<file path="config.mk">
export PLATFORM = ihp-sg13g2
export DESIGN_NAME = fetch_request_unit
export DESIGN_NICKNAME = d
export VERILOG_FILES = /design/src/rtl/cpu_types_pkg.sv /design/src/rtl/npc_calc.sv /design/src/rtl/fetch_request_unit.sv
export SDC_FILE = /design/constraint.sdc
export NUM_CORES = 1
export LEC_CHECK = 0
export ABC_AREA = 1
export CAP_MARGIN = 20
export CORE_MARGIN = 20
export CORE_UTILIZATION = 51
export CTS_CLUSTER_SIZE = 8
export DETAILED_ROUTE_END_ITERATION = 8
export DONT_BUFFER_PORTS = 1
export GPL_TIMING_DRIVEN = 0
export PLACE_DENSITY = 0.71
export SYNTH_ARGS = -nofsm -noshare
export SYNTH_HDL_FRONTEND = slang
export SYNTH_HIERARCHICAL = 1
export SYNTH_SLANG_ARGS = --single-unit
</file>
<file path="constraint.sdc">
create_clock -name CLK -period 6.1 [get_ports CLK]
set_input_delay 0.915 -clock CLK [delete_from_list [all_inputs] [get_ports CLK]]
set_output_delay 0.915 -clock CLK [all_outputs]
set_load 0.02 [all_outputs]
</file>
<file path="src/rtl/cpu_types_pkg.sv">
// Shared types for the single-cycle core: PC-select codes from the control unit
// and the fetch/request sequencer states.
package cpu_types_pkg;

  localparam int unsigned WORD_W = 32;

  typedef enum logic [2:0] {
    NEXT                = 3'd0,
    JUMP                = 3'd1,
    BRANCH_IF_EQUAL     = 3'd2,
    BRANCH_IF_NOT_EQUAL = 3'd3,
    JUMPREGISTER        = 3'd4,
    PC_HALT             = 3'd5
  } pcsel_t;

  typedef enum logic [1:0] {
    FETCH  = 2'd0,
    DATA   = 2'd1,
    HALTED = 2'd2
  } fru_state_t;

endpackage

</file>
<file path="src/rtl/npc_calc.sv">
// Combinational next-PC selection: sequential, jump, jump-register and
// conditional branch targets, all modulo 2^32.
module npc_calc
  import cpu_types_pkg::*;
(
  input  logic [WORD_W-1:0] pc_i,
  input  logic [2:0]        pc_select_i,
  input  logic [WORD_W-1:0] jump_data_i,
  input  logic [WORD_W-1:0] immediate_i,
  input  logic [WORD_W-1:0] rdat1_i,
  input  logic              zero_i,
  output logic [WORD_W-1:0] pc_plus4_o,
  output logic [WORD_W-1:0] next_pc_o
);

  logic [WORD_W-1:0] branch_target;
  pcsel_t            sel;

  // Only the 26-bit target field of the jump word is meaningful here.
  logic unused_jump_bits;
  assign unused_jump_bits = ^jump_data_i[31:26];

  assign sel           = pcsel_t'(pc_select_i);
  assign pc_plus4_o    = pc_i + 32'd4;
  assign branch_target = pc_plus4_o + (immediate_i << 2);

  // NOTE: the default assignment ahead of the case keeps this block free of
  // inferred latches even for the unused pc_select encodings.
  always_comb begin
    next_pc_o = pc_i;
    case (sel)
      NEXT:                next_pc_o = pc_plus4_o;
      JUMP:                next_pc_o = {pc_plus4_o[31:28], jump_data_i[25:0], 2'b00};
      JUMPREGISTER:        next_pc_o = rdat1_i;
      BRANCH_IF_EQUAL:     next_pc_o = zero_i ? branch_target : pc_plus4_o;
      BRANCH_IF_NOT_EQUAL: next_pc_o = zero_i ? pc_plus4_o : branch_target;
      default:             next_pc_o = pc_i;
    endcase
  end

endmodule

</file>
<file path="src/rtl/fetch_request_unit.sv">
// Program counter owner and cache-port sequencer: one instruction per ihit,
// loads/stores hold the PC until dhit, HALT latches until reset.
module fetch_request_unit
  import cpu_types_pkg::*;
#(
  parameter logic [31:0] PC_INIT = 32'h0000_0000
) (
  input  logic        CLK,
  input  logic        nRST,
  input  logic        ihit,
  input  logic        dhit,
  input  logic [2:0]  pc_select,
  input  logic [31:0] jump_data,
  input  logic [31:0] immediate,
  input  logic [31:0] rdat1,
  input  logic        zero,
  input  logic        dREN_in,
  input  logic        dWEN_in,
  input  logic        cpu_halt_in,
  output logic [31:0] imemaddr,
  output logic        imemREN,
  output logic        dmemREN,
  output logic        dmemWEN,
  output logic [31:0] pc_plus4,
  output logic        halt
);

  fru_state_t  state_q, state_d;
  logic [31:0] pc_q, pc_d;
  logic        dren_q, dren_d;
  logic        dwen_q, dwen_d;
  logic        halt_q, halt_d;
  logic [31:0] next_pc;

  npc_calc u_npc_calc (
    .pc_i        (pc_q),
    .pc_select_i (pc_select),
    .jump_data_i (jump_data),
    .immediate_i (immediate),
    .rdat1_i     (rdat1),
    .zero_i      (zero),
    .pc_plus4_o  (pc_plus4),
    .next_pc_o   (next_pc)
  );

  // NOTE: sequential state uses non-blocking assignments so every register
  // samples pre-edge values; the reset is asynchronous and active-high.
  always_ff @(posedge CLK or posedge nRST) begin
    if (nRST) begin
      state_q <= FETCH;
      pc_q    <= PC_INIT;
      dren_q  <= 1'b0;
      dwen_q  <= 1'b0;
      halt_q  <= 1'b0;
    end else begin
      state_q <= state_d;
      pc_q    <= pc_d;
      dren_q  <= dren_d;
      dwen_q  <= dwen_d;
      halt_q  <= halt_d;
    end
  end

  always_comb begin
    state_d = state_q;
    pc_d    = pc_q;
    dren_d  = dren_q;
    dwen_d  = dwen_q;
    halt_d  = halt_q;
    case (state_q)
      FETCH: begin
        if (ihit) begin
          if (cpu_halt_in) begin
            halt_d  = 1'b1;
            state_d = HALTED;
          end else if (dREN_in || dWEN_in) begin
            dren_d  = dREN_in;
            dwen_d  = dWEN_in;
            state_d = DATA;
          end else begin
            pc_d = next_pc;
          end
        end
      end
      // PC stays put so imemload, and therefore the decode, is stable until dhit.
      DATA: begin
        if (dhit) begin
          dren_d  = 1'b0;
          dwen_d  = 1'b0;
          pc_d    = next_pc;
          state_d = FETCH;
        end
      end
      HALTED: begin
        dren_d = 1'b0;
        dwen_d = 1'b0;
        halt_d = 1'b1;
      end
      default: state_d = FETCH;
    endcase
  end

  assign imemaddr = pc_q;
  assign imemREN  = (state_q == FETCH) && !nRST;
  assign dmemREN  = dren_q;
  assign dmemWEN  = dwen_q;
  assign halt     = halt_q;

endmodule

</file>
**After elaboration in Yosys (flattened, before gate mapping)**

Cells that the tools add are included.

- Output and inout bits: 68
- Latch bits: 0
- ROM bits: 0
- Register bits: 37
- Memories kept: 0
- Bits in writable memories: 0

- Shift-type cells: 0
- Add/sub/neg operators: 2
- Divide/modulo/power cells: 0
- Multiplexer cells: 25
- Equal/unequal tests: 13
- $lt $le $gt $ge: 0
- Bitwise gates (word level): 1
- Reduce and logical (&&, ||, !) cells: 12
- Multipliers: 0

Operator list:

| operator | count |
|---|---|
| $mux 32 | 6 |
| $pmux 32 s5 | 1 |
| $pmux 32 s2 | 1 |
| $add 32x3->32 const B | 1 |
| $add 32x32->32 | 1 |
| $ne 2x2->1 const B | 6 |
| $reduce_and 5->1 | 2 |
| $mux 1 | 9 |
| $mux 2 | 4 |
| $eq 3x2->1 const B | 2 |
| $pmux 1 s3 | 2 |
| $pmux 2 s3 | 1 |
| $reduce_and 4->1 | 1 |
| $reduce_bool 2->1 | 2 |
| $eq 3x1->1 const B | 1 |
| $eq 3x3->1 const B | 1 |
| $logic_not 3->1 | 1 |
| $ne 3x3->1 const B | 1 |
| $reduce_and 3->1 | 1 |
| $reduce_bool 3->1 | 1 |
| $eq 2x1->1 const B | 1 |
| $eq 2x2->1 const B | 1 |
| $logic_not 2->1 | 1 |
| $pmux 1 s2 | 1 |
| other kinds (4) | 4 |

**Depth between registers and ports, before layout**

Gate-level depths: netlist (run 1).

- Depth after elaboration: 8
- Gate-level depth with buffers: 36
- Gate-level depth less buffers: 35

**Cells and area by module**

Netlist (run 1), hierarchy kept.

By module, submodules not included:

| module | times used | seq. area each (um^2) | area an instance (um^2) | cells each |
|---|---|---|---|---|
| npc_calc | 1 | 0.0 | 4700.1 | 555 |
| fetch_request_unit | 1 | 1812.6 | 3269.5 | 181 |

**Least setup slack after synthesis (run 1)**

No wires, ideal clock.

- Path kind: reg-to-output
- Start point: register pc_q[2], in the netlist imemaddr[2]
- End point: output pc_plus4[31]
- Arrival time: 2.497 ns
- Path slack: 2.688 ns
- Cell stages (with the launch flop): 27
- Path buffers: 1
- Required time: 5.185 ns
- Cells stage by stage: dfrbpq_1 buf_8 nand3_1 nor2_2 nand3_1 nor2b_2 nand2_2 nor2_2 nand3_1 nor2b_2 nand3_1 nor2b_2 nand2_2 nor2b_2 nand2_2 nor2b_2 nand2_2 nor2b_2 nand2_2 nor2b_2 nand2_2 nor2b_2 nand2_2 nor2b_2 nand3_1 xor2_1 inv_1

- Longest elaborated chain between the ends: 1

RTL lines:

| element | RTL line | RTL |
|---|---|---|
| start: declaration | fetch_request_unit.sv:29 | `logic [31:0] pc_q, pc_d;` |
| start signal: assignment | fetch_request_unit.sv:57 | `pc_q <= pc_d;` |
| $add 32x3->32 | npc_calc.sv:24 | `assign pc_plus4_o = pc_i + 32'd4;` |
| end: declaration | fetch_request_unit.sv:24 | `output logic [31:0] pc_plus4,` |

No other way between the ends.

**Worst setup path in the final report (run 1)**

Ends and elaborated chain as after synthesis.

==> qor.yml, run 1 <==
yosysTopAreaCell: "sg13g2_dfrbpq_1"
slew_violations: 0
status: "finished, final reports clean"
worstRegToRegCells: 33
metal4RoutedLength_um: 887
globalRouteOverflowTotal: 0
cts_made_buffers: 9
diodes_inserted: 0
fin_worst_hold_slack_ns: 0.362
timing.final.crit_period_ns: 4.16
worst_ir_drop_vdd_mv: 2.89
power.density_nw_per_um2: 107
yosys.cell_types.count: 29
wl_metal2_um: 11700
crit_path_end_kind: "output pin"
level_count_of_the_clock_h_tree: 3
fp.coreArea_um2: 15100
die_width_um: 165
synth.cells.most_frequent: "153 x sg13g2_nand2_1, 93 x sg13g2_inv_1, 78 x sg13g2_nand2_2, 75 x sg13g2_nand3_1, 65 x sg13g2_nor2_1"
routed_wl_um: 22800
fmaxAchievable_ghz: 0.240
hold_class: "reg -> reg"
post_synth_instance_area_um2: 7970
postRouteAntennaNets: 0
maxCapViolations: 0
synth_area_per_cell_um2: 10.8
hold_viol_final: 0
worstSetupStartpoint: "imemaddr[2]$_DFFE_PP0P_"
yosys.area.top_type_share_pct: 22.7
grt_max_degree: 9
placementRows: 32
first_global_vias: 4692
postCtsHoldBufs: 0
clock_sinks: 37
final.period_utilization_pct: 68.2
placement.setup.worst_slack_ns: 2.21
synth_seq_area_share_pct: 22.7
post_drt_wl_per_cell_um: 29.3
postLayoutCellArea_um2: 8340
ys_top_cells_by_area: "sg13g2_dfrbpq_1 23%, sg13g2_nand2_1 14%, sg13g2_nand2_2 11%"
synthesis.nets: 843
synthToLayoutAreaGrowth_pct: 4.58
ws_path_type: "reg -> out"
cts_root_buffer: "sg13g2_buf_4"
metal3_length_um: 10100
timing.final.setup_violations: 0
floorplan.die_area_um2: 27200
critical_path.startpoint_type: "flip-flop"
setup_tns_ns: 0
postCtsSetupRepairBufs: 0
floorplan.initialDensity_pct: 52.8
yosysMostFrequentCell: "sg13g2_nand2_1"
post_route_cells_drive_above_1_share_pct: 16.1
number_of_warnings_reported_in_the_yosys_synthesis_log: 4
postSynth.topFlopCell: "sg13g2_dfrbpq_1"
hp-start: "state_q[0]$_DFFE_PP0P_"
dp_hpwl_um: 19300
synth_seq_cells: 37
cts_buffer_depth: 2
arrival_ns: 3.25
postLayoutSetupSlackWorst_ns: 1.94
drv_fanout: 0
r2r-start: "imemaddr[2]$_DFFE_PP0P_"
final.setup_skew_ns: 0.00212
num_vias: 4880
die_height_um: 165
finalPower_uw: 895
worstSkewPairLatency_ns: 0.23
min_delay_path_depth: 1
rsz_0062_raised_after_global_routing: "false"
postSynthCellCount: 736
post_cts_resize_count: 0
finalNetCount: 884
gp_congestion: 0.591
residual_drc_count: 0
cts_tree: "done"
slew_headroom_pct: 82.9
tap_cells: 0
viasPerCell: 6.27
fillerInstances: 967
leakagePower_uw: 0.446
port-buffer-count: 0
dr.first_iter.drc_count: 218
worst_pin_slew_ns: 0.429
grt_pass1_wl_um: 33900
io_pins: 175
detail_route.first_pass.iterations: 4
global_route.usage.total_pct: 11.4
grt_antenna_before_repair: 0
post_dp_area_um2: 8190
clkTransAtPathRegs_ns: 0.04
required_ns: 5.18
timing.critical_path.fanout_max: 8
-- where the power goes --
group	internal (uW)	switching (uW)	total (uW)
combinational	120	208	328
clock	55.5	59.4	115
sequential	381	71.2	452
total	556	338	895
-- sequential cells by signal, indices dropped and copies added, names as in the netlist --
signal    flops
dmemWEN       1
halt          1
dmemREN       1
state_q       2
imemaddr     32
-- path summary, 6_finish.rpt --
| kind | end | slack (ns) |
|---|---|---|
| min | state_q[1]$_DFFE_PP0P_ | 0.36 |
| max in group asynchronous | imemaddr[14]$_DFFE_PP0P_ | 4.74 |
| max | pc_plus4[31] | 1.94 |
| min in group asynchronous | imemaddr[29]$_DFFE_PP0P_ | 0.99 |
| min reg2reg | state_q[1]$_DFFE_PP0P_ | 0.36 |
| max reg2reg | imemaddr[30]$_DFFE_PP0P_ | 2.33 |
-- cell type report --
cell class,count,area (um^2),area share [%]
clock buffers,9,131,1.57
clock inverters,3,16.3,0.196
repair buffers,30,218,2.61
inverters,100,564,6.77
multi-input cells,571,5290,63.5
flip-flops and latches,37,1810,21.7
plain buffers,28,305,3.66
-- stage by stage --
| step | util [%] | instances |
|---|---|---|
| after global routing | 55.2 | 778 |
| after global placement | 52.8 | 736 |
| after CTS | 55.2 | 778 |
| final | 55.2 | 778 |
| after floorplan | - | 736 |
| after detailed placement | 54.2 | 766 |
-- routing by layer --
| metal | GRT usage (%) | vias to the layer above | share of wire [%] |
|---|---|---|---|
| Metal1 | - | 2483 | - |
| Metal2 | 28.5 | 2254 | 52 |
| Metal3 | 17.6 | 143 | 45 |
| Metal4 | 0.540 | 0 | 3.9 |
| Metal5 | 0.0398 | - | 0 |
-- placed cells by master (no fill, tap or decap), types with 4 or more instances in the layout --
cell type | netlist | layout
sg13g2_xnor2_1 | 18 | 18
sg13g2_nand2b_1 | 7 | 7
sg13g2_nand4_1 | 22 | 22
sg13g2_buf_4 | 1 | 10
sg13g2_nand3b_1 | 8 | 8
sg13g2_nor2_2 | 7 | 7
sg13g2_nand2_1 | 153 | 153
sg13g2_xor2_1 | 12 | 12
sg13g2_inv_1 | 93 | 96
sg13g2_a221oi_1 | 4 | 4
sg13g2_or2_1 | 6 | 6
sg13g2_nand2_2 | 78 | 78
sg13g2_inv_2 | 5 | 5
sg13g2_nor2b_2 | 10 | 10
sg13g2_a21oi_1 | 27 | 27
sg13g2_o21ai_1 | 37 | 37
sg13g2_buf_2 | 7 | 7
sg13g2_nand3_1 | 75 | 75
sg13g2_dfrbpq_1 | 37 | 37
sg13g2_a22oi_1 | 26 | 26
sg13g2_buf_1 | 15 | 45
sg13g2_buf_8 | 5 | 5
sg13g2_nor2b_1 | 10 | 10
sg13g2_nor2_1 | 65 | 65
-- kinds of logic (layout without fill, tap and decap cells) --
| kind of cell | Yosys count | after routing | synth area share [%] |
|---|---|---|---|
| and+or+nand+nor | 445 | 445 | 49.0 |
| buffers and inverters | 128 | 170 | 10.9 |
| AOI/OAI and AO/OA | 96 | 96 | 11.9 |
| DFF | 37 | 37 | 22.7 |
| xor gates and xnor gates | 30 | 30 | 5.46 |
-- worst max-delay path: stages, from the launching register on --
cell and delay, ns:
sg13g2_dfrbpq_1 0.29, sg13g2_buf_8 0.14, sg13g2_nand3_1 0.15, sg13g2_nor2_2 0.09, sg13g2_nand3_1 0.16, sg13g2_nor2b_2 0.11, sg13g2_nand2_2 0.08, sg13g2_nor2_2 0.10
sg13g2_nand3_1 0.15, sg13g2_nor2b_2 0.13, sg13g2_nand3_1 0.15, sg13g2_nor2b_2 0.10, sg13g2_nand2_2 0.08, sg13g2_nor2b_2 0.08, sg13g2_nand2_2 0.08, sg13g2_nor2b_2 0.09
sg13g2_nand2_2 0.07, sg13g2_nor2b_2 0.08, sg13g2_nand2_2 0.08, sg13g2_nor2b_2 0.08, sg13g2_nand2_2 0.07, sg13g2_nor2b_2 0.08, sg13g2_nand2_2 0.07, sg13g2_nor2b_2 0.08
sg13g2_nand3_1 0.10, sg13g2_xor2_1 0.17, sg13g2_inv_1 0.16
Note: power is estimated with default switching activity, not from simulation.
==> inputs of run 2 (changes only) <==
--- a/config.mk
+++ b/config.mk
@@ -13,7 +13,7 @@
 export DETAILED_ROUTE_END_ITERATION = 8
 export DONT_BUFFER_PORTS = 1
 export GPL_TIMING_DRIVEN = 0
-export PLACE_DENSITY = 0.71
+export PLACE_DENSITY = 0.74
 export SYNTH_ARGS = -nofsm -noshare
 export SYNTH_HDL_FRONTEND = slang
 export SYNTH_HIERARCHICAL = 1
==> constraint.sdc (replaced) <==
create_clock -name CLK -period 3.65 [get_ports CLK]
set_input_delay 0.5475 -clock CLK [delete_from_list [all_inputs] [get_ports CLK]]
set_output_delay 0.5475 -clock CLK [all_outputs]
set_load 0.02 [all_outputs]
==> qor.yml, run 2 (synthesized netlist as in run 1, its figures left out) <==
die_width_um: 165  # unchanged
critical_path.max_stage_delay_ns: 0.29  # about the same
postLayoutSetupSlackWorst_ns: 0.0349  # -1.90 ns
tap_cells: 0  # unchanged
io_pins: 175  # unchanged
placed_cells_incl_taps: 766  # unchanged
floorplan.initialDensity_pct: 52.8  # unchanged
post_route_cells_drive_above_1_share_pct: 19.4  # +3.3 points
wp_buf_inv: 1  # -1
postRouteAntennaNets: 0  # unchanged
fmaxAchievable_ghz: 0.277
level_count_of_the_clock_h_tree: 3  # unchanged
r2r-start: "imemaddr[2]$_DFFE_PP0P_"
slowest_stage_cell_on_the_critical_path: "sg13g2_xnor2_1"
worst_path_most_repeated_cell: "sg13g2_nand2_2"
power.density_nw_per_um2: 178  # +65%
leading_cell_type_in_the_layout_fill_and_taps_excluded: "sg13g2_nand2_1"
dp_hpwl_um: 19400  # about the same
maxCapViolations: 0  # unchanged
mostFrequentLayoutCells: "143 x sg13g2_nand2_1, 91 x sg13g2_inv_1, 88 x sg13g2_nand2_2, 75 x sg13g2_nand3_1, 75 x sg13g2_buf_1"
worst_pin_slew_ns: 0.424  # -0.00502 ns
first_global_vias: 4690  # -0.043%
crit_path_end_kind: "flip-flop"
globalRouteOverflowTotal: 0  # unchanged
dr.first_iter.drc_count: 331  # +52%
diodes_inserted: 0  # unchanged
placementRows: 32  # unchanged
worstRegToRegCells: 33  # unchanged
drv_fanout: 0  # unchanged
routed_wl_um: 23400  # +2.8%
synthToLayoutAreaGrowth_pct: 8.81
post_drt_wl_per_cell_um: 28.9  # -1.2%
timing.critical_path.fanout_max: 5  # -3
fp.coreArea_um2: 15100  # unchanged
critical_path.startpoint_type: "flip-flop"
arrival_ns: 3.73  # +0.48 ns
worst_ir_drop_vdd_mv: 6.32  # +120%
largest_register_ff_count: 32  # unchanged
reg2reg_to: "imemaddr[30]$_DFFE_PP0P_"
timing.final.setup_violations: 0  # unchanged
rsz_0062_raised_after_global_routing: "true"
worstSkewPairLatency_ns: 0.23  # about the same
num_vias: 5161  # +5.8%
port-buffer-count: 0  # unchanged
floorplan.die_area_um2: 27200  # unchanged
leakagePower_uw: 0.430  # -3.6%
gp_congestion: 0.578  # -2.1%
status: "finished, final reports clean"
fin_worst_hold_slack_ns: 0.352  # -0.0100 ns
grt_antenna_before_repair: 0  # unchanged
viasPerCell: 6.37  # +1.6%
die_height_um: 165  # unchanged
cts_tree: "done"
regToRegSetupSlack_ns: 0.03  # -2.30 ns
cpLargestDelayFamily: "simple AND/OR/NAND/NOR gates"
final.period_utilization_pct: 99.0
finalNetCount: 916  # +3.6%
finalPower_uw: 1540  # +72%
min_delay_path_depth: 2  # +1
residual_drc_count: 0  # unchanged
clkTransAtPathRegs_ns: 0.04  # about the same
ws_path_type: "reg -> reg"
cts_made_buffers: 9  # unchanged
grt_max_degree: 9  # unchanged
clock_sinks: 37  # unchanged
hp-start: "imemaddr[2]$_DFFE_PP0P_"
final.setup_skew_ns: 0.00465  # +0.00252 ns
cts_root_buffer: "sg13g2_buf_4"
placement.setup.worst_slack_ns: -0.0952  # -2.30 ns
timing.final.crit_period_ns: 3.62
hold_viol_final: 0  # unchanged
slew_violations: 0  # unchanged
detail_route.first_pass.iterations: 4  # unchanged
global_route.usage.total_pct: 11.2  # -0.13 points
hold_class: "reg -> reg"
required_ns: 3.77  # -1.41 ns
grt_pass1_wl_um: 33800  # -0.25%
final_cell_count_no_fill: 810  # +4.1%
postCtsHoldBufs: 0  # unchanged
min_to: "imemaddr[2]$_DFFE_PP0P_"
slew_headroom_pct: 83.1  # +0.20 points
cts_buffer_depth: 2  # unchanged
-- run 2: changes by cell type in the layout (fill, tap and decap cells not counted), sizes merged --
cell | previous run | this run
buf | 67 | 99
-- run 2: cell type report --
type,count,area (um^2)
clock inverter,3,16.3
inverter,100,577
buffer,28,305
clock buffer,9,131
multi-input combinational,571,5370
fill,933,6420
sequential,37,1820
timing repair buffer,62,454
-- run 2: power breakdown --
part	switching, uW	internal, uW
Combinational	365	219
Clock	103	92.9
Sequential	121	639
Total	589	951
-- run 2: worst max-delay path by stage --
stage | from | end | slack (ns) | cells past startpoint
finish | imemaddr[2]$_DFFE_PP0P_ | imemaddr[30]$_DFFE_PP0P_ | 0.03 | 33
global route | imemaddr[2]$_DFFE_PP0P_ | imemaddr[30]$_DFFE_PP0P_ | -0.25 | 34
CTS | imemaddr[2]$_DFFE_PP0P_ | imemaddr[30]$_DFFE_PP0P_ | 0.02 | 33
detailed placement | imemaddr[2]$_DFFE_PP0P_ | imemaddr[30]$_DFFE_PP0P_ | -0.1 | 33
global placement | imemaddr[2]$_DFFE_PP0P_ | imemaddr[31]$_DFFE_PP0P_ | 0.0002 | 33
floorplan | imemaddr[2]$_DFFE_PP0P_ | imemaddr[31]$_DFFE_PP0P_ | 0.49 | 34
-- run 2: routing by layer --
metal	wire length, um	GRT usage [%]
Metal5	0	0
Metal4	1530	0.236
Metal3	10400	17.8
Metal2	11500	28.0
-- run 2: worst register-to-register path: cells and delay by family (launching register included) --
family / cells / stage delay, ns
xor gates and xnor gates: 1 / 0.29
buffers and inverters: 1 / 0.10
DFF: 1 / 0.25
and+or+nand+nor: 31 / 2.87
-- run 2: through the flow --
stage / utilization [%] / setup TNS [ns] / area, um^2
2_1_floorplan: - / 0 / 7970
6_report: 57.5 / 0 / 8670
5_1_grt: 57.5 / -1.41 / 8670
4_1_cts: 55.4 / 0 / 8370
3_5_place_dp: 54.2 / -0.205 / 8190
3_3_place_gp: 52.8 / 0 / 7970
-- run 2: repair_timing --
action / 4_1_cts / 5_1_grt
pin swaps: 3 / 32
endpoints found under the setup margin: 6 / 11
setup buffers: 4 / 28
resized for setup: 2 / 30
